[src/rtl/cmd_queue_pkg.sv]
// Shared game definitions: command word codes and decoded op encodings.
package cmd_queue_pkg;

  localparam logic [15:0] CMD_RIGHT    = 16'h0001;
  localparam logic [15:0] CMD_LEFT     = 16'h0002;
  localparam logic [15:0] CMD_UP       = 16'h0003;
  localparam logic [15:0] CMD_DOWN     = 16'h0004;
  localparam logic [15:0] CMD_ATTACK   = 16'h0005;
  localparam logic [15:0] CMD_RUN      = 16'h0006;
  localparam logic [15:0] CMD_NOSHROUD = 16'h0010;

  // OP_NONE is the decoder's idle value and never reaches the queue output.
  typedef enum logic [2:0] {
    OP_RIGHT    = 3'd0,
    OP_LEFT     = 3'd1,
    OP_UP       = 3'd2,
    OP_DOWN     = 3'd3,
    OP_ATTACK   = 3'd4,
    OP_RUN      = 3'd5,
    OP_NOSHROUD = 3'd6,
    OP_NONE     = 3'd7
  } op_e;

endpackage

[src/rtl/cmd_queue_if.sv]
// Command stream bundle: producer-side and engine-side valid/ready handshakes.
interface cmd_queue_if import cmd_queue_pkg::*; #(
  parameter int unsigned CMD_W = 16
);
  logic             in_valid;
  logic             in_ready;
  logic [CMD_W-1:0] in_cmd;
  logic             out_valid;
  logic             out_ready;
  logic [CMD_W-1:0] out_cmd;
  op_e              out_op;

  // master: the environment (producer + engine); slave: the queue.
  modport master (
    output in_valid, in_cmd, out_ready,
    input  in_ready, out_valid, out_cmd, out_op
  );
  modport slave (
    input  in_valid, in_cmd, out_ready,
    output in_ready, out_valid, out_cmd, out_op
  );
endinterface

[src/rtl/cmd_queue_legal_chk.sv]
// Combinational legality check and op decode for one command word.
module cmd_legal_chk import cmd_queue_pkg::*; #(
  parameter int unsigned CMD_W = 16
) (
  input  logic [CMD_W-1:0] cmd,
  input  logic             on_enemy,
  input  logic             hacks_en,
  output logic             legal,
  output op_e              op
);

  // Decode the word and qualify it with the current mode.
  always_comb begin
    legal = 1'b0;
    op    = OP_NONE;
    case (cmd)
      CMD_W'(CMD_RIGHT):    begin op = OP_RIGHT;    legal = ~on_enemy; end
      CMD_W'(CMD_LEFT):     begin op = OP_LEFT;     legal = ~on_enemy; end
      CMD_W'(CMD_UP):       begin op = OP_UP;       legal = ~on_enemy; end
      CMD_W'(CMD_DOWN):     begin op = OP_DOWN;     legal = ~on_enemy; end
      CMD_W'(CMD_ATTACK):   begin op = OP_ATTACK;   legal = on_enemy;  end
      CMD_W'(CMD_RUN):      begin op = OP_RUN;      legal = on_enemy;  end
      CMD_W'(CMD_NOSHROUD): begin op = OP_NOSHROUD; legal = hacks_en;  end
      default: ;
    endcase
  end

endmodule

[src/rtl/cmd_queue.sv]
// Command queue: FIFO of legal player commands with drop statistics.
module cmd_queue import cmd_queue_pkg::*; #(
  parameter int unsigned DEPTH = 8,
  parameter int unsigned CMD_W = 16,
  parameter int unsigned CNT_W = 8
) (
  input  logic                       clk,
  input  logic                       rst_n,
  cmd_queue_if.slave                 bus,
  input  logic                       on_enemy,
  input  logic                       hacks_en,
  output logic                       rej_pulse,
  output logic [CNT_W-1:0]           acc_count,
  output logic [CNT_W-1:0]           rej_count,
  output logic [$clog2(DEPTH+1)-1:0] level
);

  localparam int unsigned PTR_W = $clog2(DEPTH);
  localparam int unsigned LVL_W = $clog2(DEPTH+1);

  typedef struct packed {
    op_e              op;
    logic [CMD_W-1:0] cmd;
  } entry_t;

  entry_t           mem [DEPTH];
  logic [PTR_W-1:0] wr_ptr;
  logic [PTR_W-1:0] rd_ptr;
  logic             full;
  logic             xfer;
  logic             legal;
  logic             wr_en;
  logic             drop;
  logic             deq;
  op_e              chk_op;

  cmd_legal_chk #(.CMD_W(CMD_W)) u_chk (
    .cmd      (bus.in_cmd),
    .on_enemy (on_enemy),
    .hacks_en (hacks_en),
    .legal    (legal),
    .op       (chk_op)
  );

  // A full queue still accepts when the head leaves in the same cycle.
  assign full          = (level == LVL_W'(DEPTH));
  assign bus.in_ready  = rst_n & (~full | bus.out_ready);
  assign bus.out_valid = (level != '0);
  assign bus.out_cmd   = mem[rd_ptr].cmd;
  assign bus.out_op    = mem[rd_ptr].op;

  assign xfer  = bus.in_valid & bus.in_ready;
  assign wr_en = xfer & legal;
  assign drop  = xfer & ~legal;
  assign deq   = bus.out_valid & bus.out_ready;

  // Entry storage; contents need no reset since level gates visibility.
  always_ff @(posedge clk) begin
    if (wr_en) mem[wr_ptr] <= '{op: chk_op, cmd: bus.in_cmd};
  end

  // Pointers, occupancy, drop pulse and saturating statistics.
  always_ff @(posedge clk) begin
    if (!rst_n) begin
      wr_ptr    <= '0;
      rd_ptr    <= '0;
      level     <= '0;
      rej_pulse <= 1'b0;
      acc_count <= '0;
      rej_count <= '0;
    end else begin
      rej_pulse <= drop;
      if (wr_en) wr_ptr <= wr_ptr + 1'b1;
      if (deq)   rd_ptr <= rd_ptr + 1'b1;
      level <= level + LVL_W'(wr_en) - LVL_W'(deq);
      if (wr_en && acc_count != '1) acc_count <= acc_count + 1'b1;
      if (drop  && rej_count != '1) rej_count <= rej_count + 1'b1;
    end
  end

endmodule

[src/flat_wrapper.sv]
// flat-port wrapper written by rule: the top's interface ports become plain ports
module cmd_queue_flat import cmd_queue_pkg::*;
#(
  parameter int unsigned DEPTH = 8,
  parameter int unsigned CMD_W = 16,
  parameter int unsigned CNT_W = 8
)
  (clk, rst_n, on_enemy, hacks_en, rej_pulse, acc_count, rej_count, level, bus_in_valid, bus_in_cmd, bus_out_ready, bus_in_ready, bus_out_valid, bus_out_cmd, bus_out_op);
  cmd_queue_if #(.CMD_W(CMD_W)) bus_i ();
  input  logic clk;
  input  logic rst_n;
  input  logic on_enemy;
  input  logic hacks_en;
  output logic rej_pulse;
  output logic [CNT_W-1:0] acc_count;
  output logic [CNT_W-1:0] rej_count;
  output logic [$clog2(DEPTH+1)-1:0] level;
  input wire logic [$bits(bus_i.in_valid)-1:0] bus_in_valid;
  input wire logic [$bits(bus_i.in_cmd)-1:0] bus_in_cmd;
  input wire logic [$bits(bus_i.out_ready)-1:0] bus_out_ready;
  output wire logic [$bits(bus_i.in_ready)-1:0] bus_in_ready;
  output wire logic [$bits(bus_i.out_valid)-1:0] bus_out_valid;
  output wire logic [$bits(bus_i.out_cmd)-1:0] bus_out_cmd;
  output wire logic [$bits(bus_i.out_op)-1:0] bus_out_op;
  assign bus_i.in_valid = bus_in_valid;
  assign bus_i.in_cmd = bus_in_cmd;
  assign bus_i.out_ready = bus_out_ready;
  assign bus_in_ready = bus_i.in_ready;
  assign bus_out_valid = bus_i.out_valid;
  assign bus_out_cmd = bus_i.out_cmd;
  assign bus_out_op = bus_i.out_op;
  cmd_queue #(.DEPTH(DEPTH), .CMD_W(CMD_W), .CNT_W(CNT_W)) u_core (.clk(clk), .rst_n(rst_n), .bus(bus_i), .on_enemy(on_enemy), .hacks_en(hacks_en), .rej_pulse(rej_pulse), .acc_count(acc_count), .rej_count(rej_count), .level(level));
endmodule
[config.mk]
export PLATFORM = ihp-sg13g2
export DESIGN_NAME = cmd_queue_flat
export DESIGN_NICKNAME = d
export VERILOG_FILES = /design/src/rtl/cmd_queue_pkg.sv /design/src/rtl/cmd_queue_if.sv /design/src/rtl/cmd_queue_legal_chk.sv /design/src/rtl/cmd_queue.sv /design/src/flat_wrapper.sv
export SDC_FILE = /design/constraint.sdc
export NUM_CORES = 1
export LEC_CHECK = 0
export ABC_CLOCK_PERIOD_IN_PS = 5400
export BUFFER_PORTS_ARGS = -buffer_cell sg13g2_buf_2
export CORE_UTILIZATION = 30
export CTS_CLUSTER_SIZE = 6
export DETAILED_ROUTE_END_ITERATION = 8
export SYNTH_ARGS = -nofsm -noshare
export SYNTH_HDL_FRONTEND = slang
export SYNTH_SLANG_ARGS = --single-unit
[constraint.sdc]
create_clock -name clk -period 5.4 [get_ports clk]
set_clock_uncertainty 0.15 [all_clocks]
set_input_delay 1.35 -clock clk [delete_from_list [all_inputs] [get_ports clk]]
set_output_delay 1.35 -clock clk [all_outputs]
set_load 0.02 [all_outputs]
==> results by stage, run 1 <==
Outcome:
- The run finished, with violations left.
- The checks that failed: max-fanout violations.

Place:
- Summed over all nets, the half-perimeter wirelength after detailed placement is ~19000 µm.
- The count of input and output buffers is 63.
- Routability-driven placement finished with a final weighted congestion of around 0.53.
- The total placed cells including tap cells is between 800 and 900.

Clocking:
- In this run the clock root is driven by a sg13g2_buf_8.
- Hold repair after CTS inserted 0 buffers.
- The clock reaches the later pin of the worst-skew pair after roughly 0.37 ns.
- The CTS tree is done.
- The number of post-CTS setup repair buffers is 0.
- Clock tree synthesis inserted a total of between 40 and 50 buffers.
- The clock transition at the register clock pins on the worst setup and hold paths after CTS is about 0.030 ns.
- After clock tree synthesis, the repair step resized 0 gates.
- The clock passes through at most 3 buffers.
- The number of levels in the clock H-tree is 5.
- CTS saw around 180 sinks.

Yosys:
- The synthesized instance count is between 600 and 700.
- The number of warnings reported in the yosys synthesis log is 1.
- The dominant combinational cell family by area after synthesis is multiplexers.
- After synthesis the cells add up to between 10000 and 15000 µm².
- The dominant synthesized flop cell is sg13g2_dfrbpq_1.
- The synthesized area per cell is 23.12 µm².
- Yosys instantiated no cell more often than sg13g2_dfrbpq_1.
- sg13g2_dfrbpq_1 takes more of the synthesized area than any other cell.
- After synthesis, the share of cell area in mux cells is 0.1606.
- The share of the synthesized area in the top cell type is 0.5988.
- The number of register bits inferred by synthesis is between 150 and 200.
- By count the netlist is led by 182 x sg13g2_dfrbpq_1, 104 x sg13g2_nor2b_1, 52 x sg13g2_mux2_1.
- Of the total synthesized cell area, the portion taken by AND, OR, NAND and NOR gates is 0.1544.
- The number of distinct library cells after synthesis is 34.
- By area the synthesized netlist is led by sg13g2_dfrbpq_1 60%, sg13g2_mux4_1 9.7%, sg13g2_mux2_1 6.3%, sg13g2_nor2b_1 6.3%, sg13g2_nor2_1 1.8%.
- The compound-gate portion of the synthesized area came to 0.03412.
- The register area share after synthesis is 0.5988.
- Of the total synthesized cell area, the portion taken by XOR and XNOR cells is 0.01657.

Timing:
- For the pin with the worst max-slew slack, the measured transition is 0.9094 ns.
- Setup repair after global routing left no endpoint under its margin.
- The worst pin sits at a relative slew slack of 0.6373.
- The number of max-slew violations in the final report is 0.
- The max-fanout violation count is 1.
- The number of failing setup endpoints in the final timing report is 0.
- Summed over all failing endpoints, the final setup total negative slack is 0 ns.
- For this run, the top clock speed supported by timing is between 0.2 and 0.3 GHz.
- The shortest period the worst path allows is 3.635 ns.
- The number of failing hold endpoints at the final stage is 0.
- In the finished design, the share of the clock period the worst path needs comes to 0.6731.

Power:
- The total power of the final layout is ~3.2 mW.
- The peak ir drop on the vdd network is 0.002593 V.
- Summed over all cells, the static leakage comes to ~2000 nW.
- The ratio of total power to cell area is ~170 nW/µm².

Global route:
- Entering global routing, the biggest net connects 17 pins.
- The initial antenna violation count is 0.
- In the global route stage, overall resource usage came out at 0.05190.
- For this run, global-route usage on Metal2 was measured as 0.1179.
- The Metal4 track utilization from global routing is 0.
- The via count of the first global-routing pass is just under 6000.
- The first global-routing pass estimated between 30000 and 40000 µm of wire.
- For this run, global-route usage on Metal3 was measured as 0.09174.
- The total overflow left after global routing is 0.
- The layer flagged by global routing as most heavily used is Metal2.

Routing:
- After detailed routing, the average wire length per cell comes to approximately 27 µm.
- For this block, the initial DRC count from the detailed router was 150.
- The ratio of routed vias to standard cells is 5.610.
- For this block, the routed nets add up to about 25000 µm of wire.
- The residual antenna-violating net count after detailed routing is 0.
- For this block, the via count after detailed routing is roughly 5300.
- For this run, the detailed router's first-pass iteration total came to 6.
- The DRC violation count after routing is 0.

Setup path:
- Counting cells, the worst reg-to-reg path comes to 8.
- The endpoint of the most critical register-to-register path is u_core.mem[5][14]$_DFFE_PP_.
- The data required time of the worst path is roughly 4 ns.
- The startpoint identified for the worst register-to-register timing path is u_core.level[2]$_SDFF_PN0_.
- The register-to-register setup slack is just under 3 ns.
- STA classifies the critical path endpoint as an output pin.
- The critical setup path kind is flip-flop to output pin.
- At the worst endpoint, the arrival time is about 2.1 ns.
- STA classifies the critical path startpoint as a flip-flop.
- Of all nets on the critical path, the largest fanout is 8.

Cells and area:
- Compared with the post-synthesis result, the final layout area differs by 22.35%.
- The register area is about 8900 µm².
- The number of cells in the finished layout apart from fillers is 946.
- The diode insertion count for antenna repair is 0.
- The final net count is 960.
- The filler cells instantiated in the layout total approximately 3000.
- Summing all multi-input logic gate instances after layout gives between 5000 and 6000 µm².
- Of the cells placed in the final design, the portion with a size suffix greater than 1 is 0.1279.

Worst hold path:
- The path class of the tightest hold or removal check is flip-flop to flip-flop.
- Along the worst hold path, the cell count comes to 1.
- In this run the most critical hold path is launched from u_core.mem[1][10]$_DFFE_PP_.
- The path with the worst hold slack has its endpoint at u_core.mem[1][10]$_DFFE_PP_.

Die:
- The effective utilization at floorplan is 0.3056.
- Measured along the x axis, the die boundary spans about 260 µm.
- The total number of tap cells is 0.
- The number of I/O pins is 64.
- The vertical die dimension is 257.8 µm.
- The area of the core region is 48720 µm².
- The number of placement rows is 58.
- The die covers 66450 µm².

Job:
- The tool flagged a number of max-cap violations equal to 0.
==> worst max-delay path by stage <==
stage / to / startpoint / slack (ns) / cells past startpoint
floorplan: bus_in_ready / rst_n / 1.99 / 4
global placement: u_core.mem[5][8]$_DFFE_PP_ / bus_in_cmd[15] / 1.75 / 9
detailed placement: u_core.mem[5][14]$_DFFE_PP_ / bus_in_cmd[15] / 1.67 / 9
CTS: bus_out_cmd[12] / flip-flop / 1.69 / 5
global route: bus_out_cmd[13] / flip-flop / 1.61 / 5
finish: bus_out_cmd[13] / flip-flop / 1.77 / 5
==> through the flow <==
step	utilization	hold slack, ns	instance area (µm²)	setup WS [ns]
finish	0.3739	0.1221	18220	1.765
global route	0.3739	0.1313	18220	1.609
CTS	0.3739	0.1252	18220	1.687
detailed placement	0.3419	0.1167	16660	1.665
global placement	0.3419	0.1147	16660	1.751
floorplan	-	0.1057	16200	1.995
==> final cells by class <==
| class | count | area share |
|---|---|---|
| inverter | 9 | 0.002689 |
| clock buffer | 49 | 0.08257 |
| tie | 182 | 0.07251 |
| clock inverter | 10 | 0.002988 |
| sequential | 182 | 0.4894 |
| timing repair buffer | 112 | 0.05090 |
| multi-input combinational | 402 | 0.2989 |
==> routing by layer <==
| layer | vias to the layer above | wire (µm) |
|---|---|---|
| Metal4 | 0 | 189 |
| Metal3 | 35 | 12360 |
| Metal5 | - | 0 |
| Metal2 | 2426 | 12910 |
| Metal1 | 2846 | - |
==> flip-flops by register name, indices dropped and copies added, names as in the netlist, named ones only <==
register / count
u_core.rd_ptr: 3
u_core.wr_ptr: 3
u_core.mem: 152
u_core.level: 4
u_core.rej_pulse: 1
u_core.rej_count: 8
u_core.acc_count: 8
==> critical path, stage by stage (launching register included) <==
cell,delay [ns]
sg13g2_dfrbpq_1,0.37
sg13g2_buf_1,0.37
sg13g2_buf_1,0.42
sg13g2_mux4_1,0.35
sg13g2_mux2_1,0.15
sg13g2_buf_2,0.11
==> cell usage in the layout, fill, tap and decap left out, drive strengths merged <==
cell,Yosys,routed
nand4,7,7
and3,2,2
a221oi,2,2
tiehi,1,182
inv,9,19
or4,1,1
mux4,38,38
nand3b,2,2
nor2,37,37
or2,1,1
mux2,52,52
and2,5,5
xnor2,12,12
a21oi,21,21
nor2b,104,104
nor3,12,12
dfrbpq,182,182
nor4,16,16
or3,10,10
nand3,9,9
a22oi,2,2
o21ai,28,28
xor2,5,5
nand2b,16,16
a21o,1,1
and4,4,4
nand2,15,15
buf,50,161
==> logic make-up after synthesis <==
group	Yosys count
buf+inv	59
flops	182
mux	90
compound gates	54
simple gates	241
other cells	1
xor+xnor	17
==> report_power, final <==
group	internal [mW]	total, mW	switching [mW]
sequential	1.83	1.83	0.00101
combinational	0.00969	0.0398	0.0300
clock	0.884	1.31	0.428
total	2.72	3.18	0.459
(Power assumes the default switching activity.)
==> inputs of run 2 (changes only) <==
Settings changed: ABC_CLOCK_PERIOD_IN_PS 5400 to 3150.
Clock period 5.4 ns to 3.15 ns, I/O delays scaled along.
==> run 2 against run 1 <==
Against the previous run: non-clock buffer count up 8; the run still ends with max-fanout violations unresolved; critical path type unchanged; first-iteration DRC count up 5.3%; clock power up 72%; highest routed layer unchanged; cell count grew 0.85%.
==> results by stage, run 2 (synthesis gave the netlist of run 1 again) <==
Outcome:
- The run finished, with violations left.
- The final reports fail on max-fanout violations.

Worst hold path:
- The cell depth of the worst hold path is 1 (unchanged).
- The path type of the worst min-delay path is flip-flop to flip-flop.

Setup path:
- The maximum cell stage delay along the critical path is 0.41 ns (about the same).
- The worst path arrival time is 1.75 ns (-0.38 ns).
- The slowest library cell on the worst path is sg13g2_buf_1.
- The largest fanout on the critical path is 8 (unchanged).
- The sort of element at the start of the critical path is a flip-flop.
- The worst reg-to-reg path cell count was 6 (-2).
- The data required time of the worst path is 2.21 ns (-1.69 ns).
- The worst setup path is of the flip-flop to output pin kind.
- The signal on the critical path passes through buf_1, mux4_1, mux2_1, buf_2.
- The kind of end point of the critical path is an output pin.

Timing:
- The slew of the pin with the lowest slew margin is 0.5114 ns (-0.3980 ns).
- The number of failing setup endpoints in the final timing report was 0 (unchanged).
- The number of max-slew violations in the final report is 0 (unchanged).
- Timing would allow up to 0.3718 GHz.
- Counting I/O delays and the setup requirement, the final critical path takes 2.689 ns.
- The setup total negative slack is 0 ns (unchanged).
- The number of failing hold endpoints at the final stage is 0 (unchanged).
- The max-fanout violation count is 1 (unchanged).
- The tightest slew margin relative to the limit was 0.7960 (+0.1587).
- The worst setup margin came to 0.4606 ns (-1.304 ns).
- The post-route clock period utilization is 0.8538.
- Setup repair after global routing left no endpoint under its margin.
- The final-layout worst hold slack is 0.1220 ns (-0.0001250 ns).

Die:
- The floorplan die area is 66450 µm² (unchanged).
- The number of placement rows is 58 (unchanged).
- The vertical die dimension is 257.8 µm (unchanged).
- The width of the die is 257.8 µm (unchanged).
- The area of the core region is 48720 µm² (unchanged).
- The number of I/O pins is 64 (unchanged).
- The total number of tap cells is 0 (unchanged).
- The effective utilization at floorplan is 0.3056 (unchanged).

Clocking:
- The total clock sinks is 182 (unchanged).
- The insertion delay to the later sink of the worst-skew pair was 0.37 ns (about the same).
- The hold buffer count at cts is 0 (unchanged).
- The number of buffers inserted during clock tree synthesis is 49 (unchanged).
- Clock tree synthesis selected as its root buffer the cell sg13g2_buf_8.
- The number of levels in the clock H-tree is 5 (unchanged).
- The deepest clock path buffer count is 3 (unchanged).
- The clock transition at the register clock pins on the worst setup and hold paths after CTS was 0.03 ns (about the same).
- TritonCTS built the clock tree.
- The number of post-CTS setup repair buffers was 0 (unchanged).
- The number of gates resized after CTS came to 0 (unchanged).

Routing:
- The average routed wire per standard cell is 26.43 µm (-1.8%).
- The first-pass iteration count of the detailed router is 4 (-2).
- The wire length on Metal2 is 12850 µm (-0.47%).
- The DRC violation count after routing is 0 (unchanged).
- The residual antenna-violating net count after detailed routing is 0 (unchanged).
- The total length of routed Metal4 wires is 113 µm (-40%).
- The ratio of routed vias to standard cells is 5.520 (-1.6%).
- The routed via count was 5266 (-0.77%).
- The routed wire length is 25220 µm (-0.94%).
- The length of routed Metal3 wiring is 12250 µm (-0.83%).
- The DRC violation total after the first TritonRoute iteration is 158 (+5.3%).

Global route:
- The first-pass GRT wire length was 39690 µm (-0.16%).
- The via count of the first global-routing pass was 5885 (+0.74%).
- The global route total overflow was 0 (unchanged).
- The initial antenna violation count is 0 (unchanged).
- The largest net degree at the start of global routing is 17 (unchanged).
- The total global-route track usage came to 0.05167 (-0.0002317).

Cells and area:
- The cell area after layout is 18300 µm² (+0.48%).
- The number of cells in the finished layout apart from fillers came to 954 (+0.85%).
- The layout cell share with drive strength beyond 1 is 0.1321 (+0.004168).
- The core occupancy in the finished layout came to 0.3757 (+0.001787).
- Counting flops per register, the top entry is u_core.mem.
- The number of flip-flops in the largest register is 152 (unchanged).
- The diode insertion count for antenna repair came to 0 (unchanged).
- The largest registers in the layout are u_core.mem: 152 flops, u_core.acc_count: 8 flops, u_core.rej_count: 8 flops.
- The final net count is 968 (+0.83%).
- The top cell types in the final layout, fill and taps aside, are 182 x sg13g2_dfrbpq_1, 182 x sg13g2_tiehi, 104 x sg13g2_nor2b_1, 66 x sg13g2_buf_2.
- From synthesis to final layout, the design area changed by 22.93%.

Power:
- The reported net switching power was 0.7837 mW (+71%).
- The clock share of power was 0.412 (about the same).
- The peak ir drop on the vdd network was 0.003786 V (+46%).
- The combinational power share came to 0.013 (about the same).
- The switching fraction of total power is 0.1438 (-0.0003485).
- The total power of the final layout is 5.449 mW (+71%).
- The leakage power figure was 2000 nW (-0.23%).
- The ratio of total power to cell area was 297.7 nW/µm² (+70%).
- The internal portion of total power came to 4.664 mW (+71%).
- The register share of total power is 0.575 (about the same).

Place:
- The count of input and output buffers is 63 (unchanged).
- The cell area after placement is 16750 µm² (+0.52%).
- The HPWL after detailed placement is 18820 µm (-0.27%).
- The total placed cells including tap cells is 895 (+0.90%).
- The weighted congestion at the end of routability-driven global placement is 0.5344 (+0.38%).
- The worst slack at placement was 0.4278 ns (-1.238 ns).

Job:
- The max-capacitance violation count is 0 (unchanged).
run 2: cell count changes in the layout (fill, tap and decap cells not counted):
| cell | previous run | this run |
|---|---|---|
| sg13g2_buf_8 | 33 | 34 |
| sg13g2_buf_2 | 63 | 66 |
| sg13g2_buf_1 | 49 | 52 |
| sg13g2_buf_4 | 0 | 1 |
run 2: area by class of cell:
cell class	instances	area, µm²
Fill cell	2974	30420
Sequential cell	182	8916
Multi-Input combinational cell	402	5445
Clock buffer	49	1504
Tie cell	182	1321
Timing Repair Buffer	120	1014
Clock inverter	10	54.43
Inverter	9	48.99
run 2: worst paths after layout:
check | startpoint | endpoint | slack, ns
max | flip-flop | bus_out_cmd[14] | 0.46
min | u_core.mem[0][12]$_DFFE_PP_ | u_core.mem[0][12]$_DFFE_PP_ | 0.12
max reg2reg | u_core.level[2]$_SDFF_PN0_ | u_core.mem[3][1]$_DFFE_PP_ | 1.16
min reg2reg | u_core.mem[0][12]$_DFFE_PP_ | u_core.mem[0][12]$_DFFE_PP_ | 0.12
run 2: metal layers:
layer / up-vias / part of all wire / track usage
Metal4: 0 / 0.0045 / 0
Metal5: - / 0 / 0
Metal1: 2867 / - / -
Metal2: 2373 / 0.51 / 0.1150
Metal3: 26 / 0.49 / 0.09324
run 2: power by group through the flow:
stage	logic (mW)	registers (mW)	clock network (mW)
after floorplan	0.0449	3.16	0
after global placement	0.0641	3.16	0
after detailed placement	0.0646	3.16	0
after CTS	0.0648	3.13	2.28
after global routing	0.0780	3.13	2.38
final	0.0682	3.13	2.25
run 2: worst max-delay path, delay by kind of cell (launching register included):
kind / cells / cell delay, ns
buf+inv: 2 / 0.52
flops: 1 / 0.36
mux: 2 / 0.50
==> inputs of run 3 (changes only) <==
==> constraint.sdc (replaced) <==
create_clock -name clk -period 3.15 [get_ports clk]
set_clock_uncertainty 0.15 [all_clocks]
set_input_delay 0.63 -clock clk [delete_from_list [all_inputs] [get_ports clk]]
set_output_delay 0.63 -clock clk [all_outputs]
set_load 0.02 [all_outputs]
==> run 3 against run 2 <==
Against the previous run: the flow still finishes with violations (max-fanout violations); wire length decreased by 1.6%; fmax increased by 8.1%; sequential power about the same; register-to-register slack got worse by 0.06 ns; die area unchanged; combinational power about the same; setup slack improved by 0.20 ns; clock power about the same; global-route usage decreased by 0.10 points; non-clock buffer count decreased by 4; cell count decreased by 0.42%; critical path type unchanged.
==> results by stage, run 3 (synthesis gave the netlist of run 1 again) <==
Clocking:
- The insertion delay to the later sink of the worst-skew pair is 0.37 ns (about the same).
- The total clock sinks is 182 (unchanged).
- The root buffer cell chosen for the clock tree is sg13g2_buf_8.
- The number of post-CTS setup repair buffers was 0 (unchanged).
- The number of buffers inserted during clock tree synthesis is 49 (unchanged).
- The number of levels in the clock H-tree is 5 (unchanged).
- The CTS tree is done.
- The number of gates resized after CTS was 0 (unchanged).
- The clock transition at the register clock pins on the worst setup and hold paths after CTS is 0.03 ns (about the same).
- The deepest clock path buffer count is 3 (unchanged).
- The hold buffer count at cts was 0 (unchanged).

Worst hold path:
- The worst hold path belongs to the class flip-flop to flip-flop.
- The cell depth of the worst hold path is 1 (unchanged).

Place:
- The weighted congestion at the end of routability-driven global placement is 0.5284 (-1.1%).
- The cell area after placement was 16690 µm² (-0.30%).
- The count of input and output buffers is 63 (unchanged).
- The HPWL after detailed placement is 18440 µm (-2.0%).
- The worst slack at placement is 0.5191 ns (+0.09129 ns).

Global route:
- The initial antenna violation count is 0 (unchanged).
- The largest net degree at the start of global routing is 17 (unchanged).
- The total global-route track usage is 0.05067 (-0.0009992).
- The first-pass GRT wire length is 38790 µm (-2.3%).
- The via count of the first global-routing pass is 5737 (-2.5%).
- The global route total overflow is 0 (unchanged).

Setup path:
- The worst setup path is captured at an output pin.
- The critical path in this run is classified as flip-flop to output pin.
- The worst setup path is launched from a flip-flop.
- The worst path arrival time is 1.71 ns (-0.04 ns).
- The data required time of the worst path is 2.37 ns (+0.16 ns).
- The largest fanout on the critical path is 8 (unchanged).
- The worst reg-to-reg path cell count is 7 (+1).

Power:
- The ratio of total power to cell area is 297.9 nW/µm² (about the same).
- The leakage power figure is 2003 nW (+0.13%).
- The clock share of power came to 0.411 (about the same).
- The internal portion of total power is 4.664 mW (about the same).
- The combinational power share is 0.013 (about the same).
- The reported net switching power is 0.7707 mW (-1.7%).
- The total power of the final layout came to 5.437 mW (-0.23%).
- The switching fraction of total power is 0.1418 (-0.002053).
- The peak ir drop on the vdd network is 0.003236 V (-15%).
- The register share of total power is 0.576 (about the same).

Timing:
- The setup total negative slack is 0 ns (unchanged).
- The number of failing setup endpoints in the final timing report is 0 (unchanged).
- The number of failing hold endpoints at the final stage came to 0 (unchanged).
- The slew of the pin with the lowest slew margin is 0.5748 ns (+0.06341 ns).
- The post-route clock period utilization came to 0.7899 (-0.06392).
- The shortest period the worst path allows was 2.488 ns (-0.2013 ns).
- The worst setup margin came to 0.6619 ns (+0.2013 ns).
- The max-fanout violation count is 1 (unchanged).
- The number of max-slew violations in the final report is 0 (unchanged).
- The tightest slew margin relative to the limit is 0.7708 (-0.02529).
- Setup repair after global routing left no endpoint under its margin.
- The timing-limited maximum frequency is 0.4019 GHz (+8.1%).

Die:
- The effective utilization at floorplan is 0.3056 (unchanged).
- The number of I/O pins is 64 (unchanged).
- The floorplan die area is 66450 µm² (unchanged).
- The width of the die is 257.8 µm (unchanged).
- The vertical die dimension is 257.8 µm (unchanged).
- The area of the core region came to 48720 µm² (unchanged).
- The total number of tap cells was 0 (unchanged).
- The number of placement rows is 58 (unchanged).

Routing:
- The DRC violation count after routing is 0 (unchanged).
- The first-pass iteration count of the detailed router is 6 (+2).
- The DRC violation total after the first TritonRoute iteration was 154 (-2.5%).
- The total length of routed Metal4 wires is 154 µm (+36%).
- The length of routed Metal3 wiring is 11750 µm (-4.1%).
- The routed wire length came to 24820 µm (-1.6%).
- The wire length on Metal2 is 12920 µm (+0.54%).
- The ratio of routed vias to standard cells is 5.458 (-1.1%).
- The average routed wire per standard cell is 26.13 µm (-1.1%).
- The routed via count was 5185 (-1.5%).
- The residual antenna-violating net count after detailed routing is 0 (unchanged).

Cells and area:
- The diode insertion count for antenna repair came to 0 (unchanged).
- Relative to the synthesized area, the layout overhead comes to 22.59%.
- The layout cell share with drive strength beyond 1 came to 0.1316 (-0.0004965).
- The number of flip-flops in the largest register came to 152 (unchanged).
- Leaving out fill and tap cells, the most frequent cells in the layout are 182 x sg13g2_dfrbpq_1, 182 x sg13g2_tiehi, 104 x sg13g2_nor2b_1, 67 x sg13g2_buf_2, 52 x sg13g2_mux2_1.
- The core occupancy in the finished layout is 0.3746 (-0.001043).
- The top register by number of flip-flops is u_core.mem.
- The cell area after layout is 18250 µm² (-0.28%).
- The largest registers in the layout are u_core.mem: 152 flops, u_core.acc_count: 8 flops, u_core.rej_count: 8 flops.
- The final net count came to 964 (-0.41%).

Outcome:
- The run finished, with violations left.
- The checks that failed: max-fanout violations.

Job:
- The max-capacitance violation count was 0 (unchanged).
run 3: final timing paths:
check                                   from                    endpoint  slack [ns]
setup / recovery                   flip-flop              bus_out_cmd[0]        0.66
setup reg to reg  u_core.level[2]$_SDFF_PN0_  u_core.mem[2][6]$_DFFE_PP_        1.10
hold / removal    u_core.mem[3][5]$_DFFE_PP_  u_core.mem[3][5]$_DFFE_PP_        0.12
hold reg to reg   u_core.mem[3][5]$_DFFE_PP_  u_core.mem[3][5]$_DFFE_PP_        0.12
run 3: cell type report:
class                   instances  area (µm²)
tie cells                     182        1321
flip-flops and latches        182        8916
clock buffers                  49        1504
clock inverters                10       54.43
repair buffers                116       963.4
fillers                      2975       30470
multi-input cells             402        5445
inverters                       9       48.99
run 3: power groups by stage:
| stage | clock, mW | sequential (mW) | combinational [mW] |
|---|---|---|---|
| final | 2.23 | 3.13 | 0.0680 |
| after detailed placement | 0 | 3.16 | 0.0644 |
| after global routing | 2.36 | 3.13 | 0.0788 |
| after floorplan | 0 | 3.16 | 0.0449 |
| after global placement | 0 | 3.16 | 0.0641 |
| after CTS | 2.27 | 3.13 | 0.0645 |
run 3: stage by stage:
step | instances | hold WS [ns]
after global routing | 950 | 0.1271
after floorplan | 825 | 0.1057
after detailed placement | 891 | 0.1170
after global placement | 891 | 0.1148
final | 950 | 0.1220
after CTS | 950 | 0.1248
run 3: critical path, cell delays in order, from the launching register on:
cell,delay (ns)
sg13g2_dfrbpq_1,0.32
sg13g2_buf_1,0.41
sg13g2_mux4_1,0.35
sg13g2_mux2_1,0.15
sg13g2_buf_2,0.11
run 3: per-layer routing:
layer,share of wire,up-vias,track usage
Metal2,0.52,2305,0.1162
Metal1,-,2859,-
Metal5,0,-,0
Metal4,0.0062,0,0
Metal3,0.47,21,0.08869
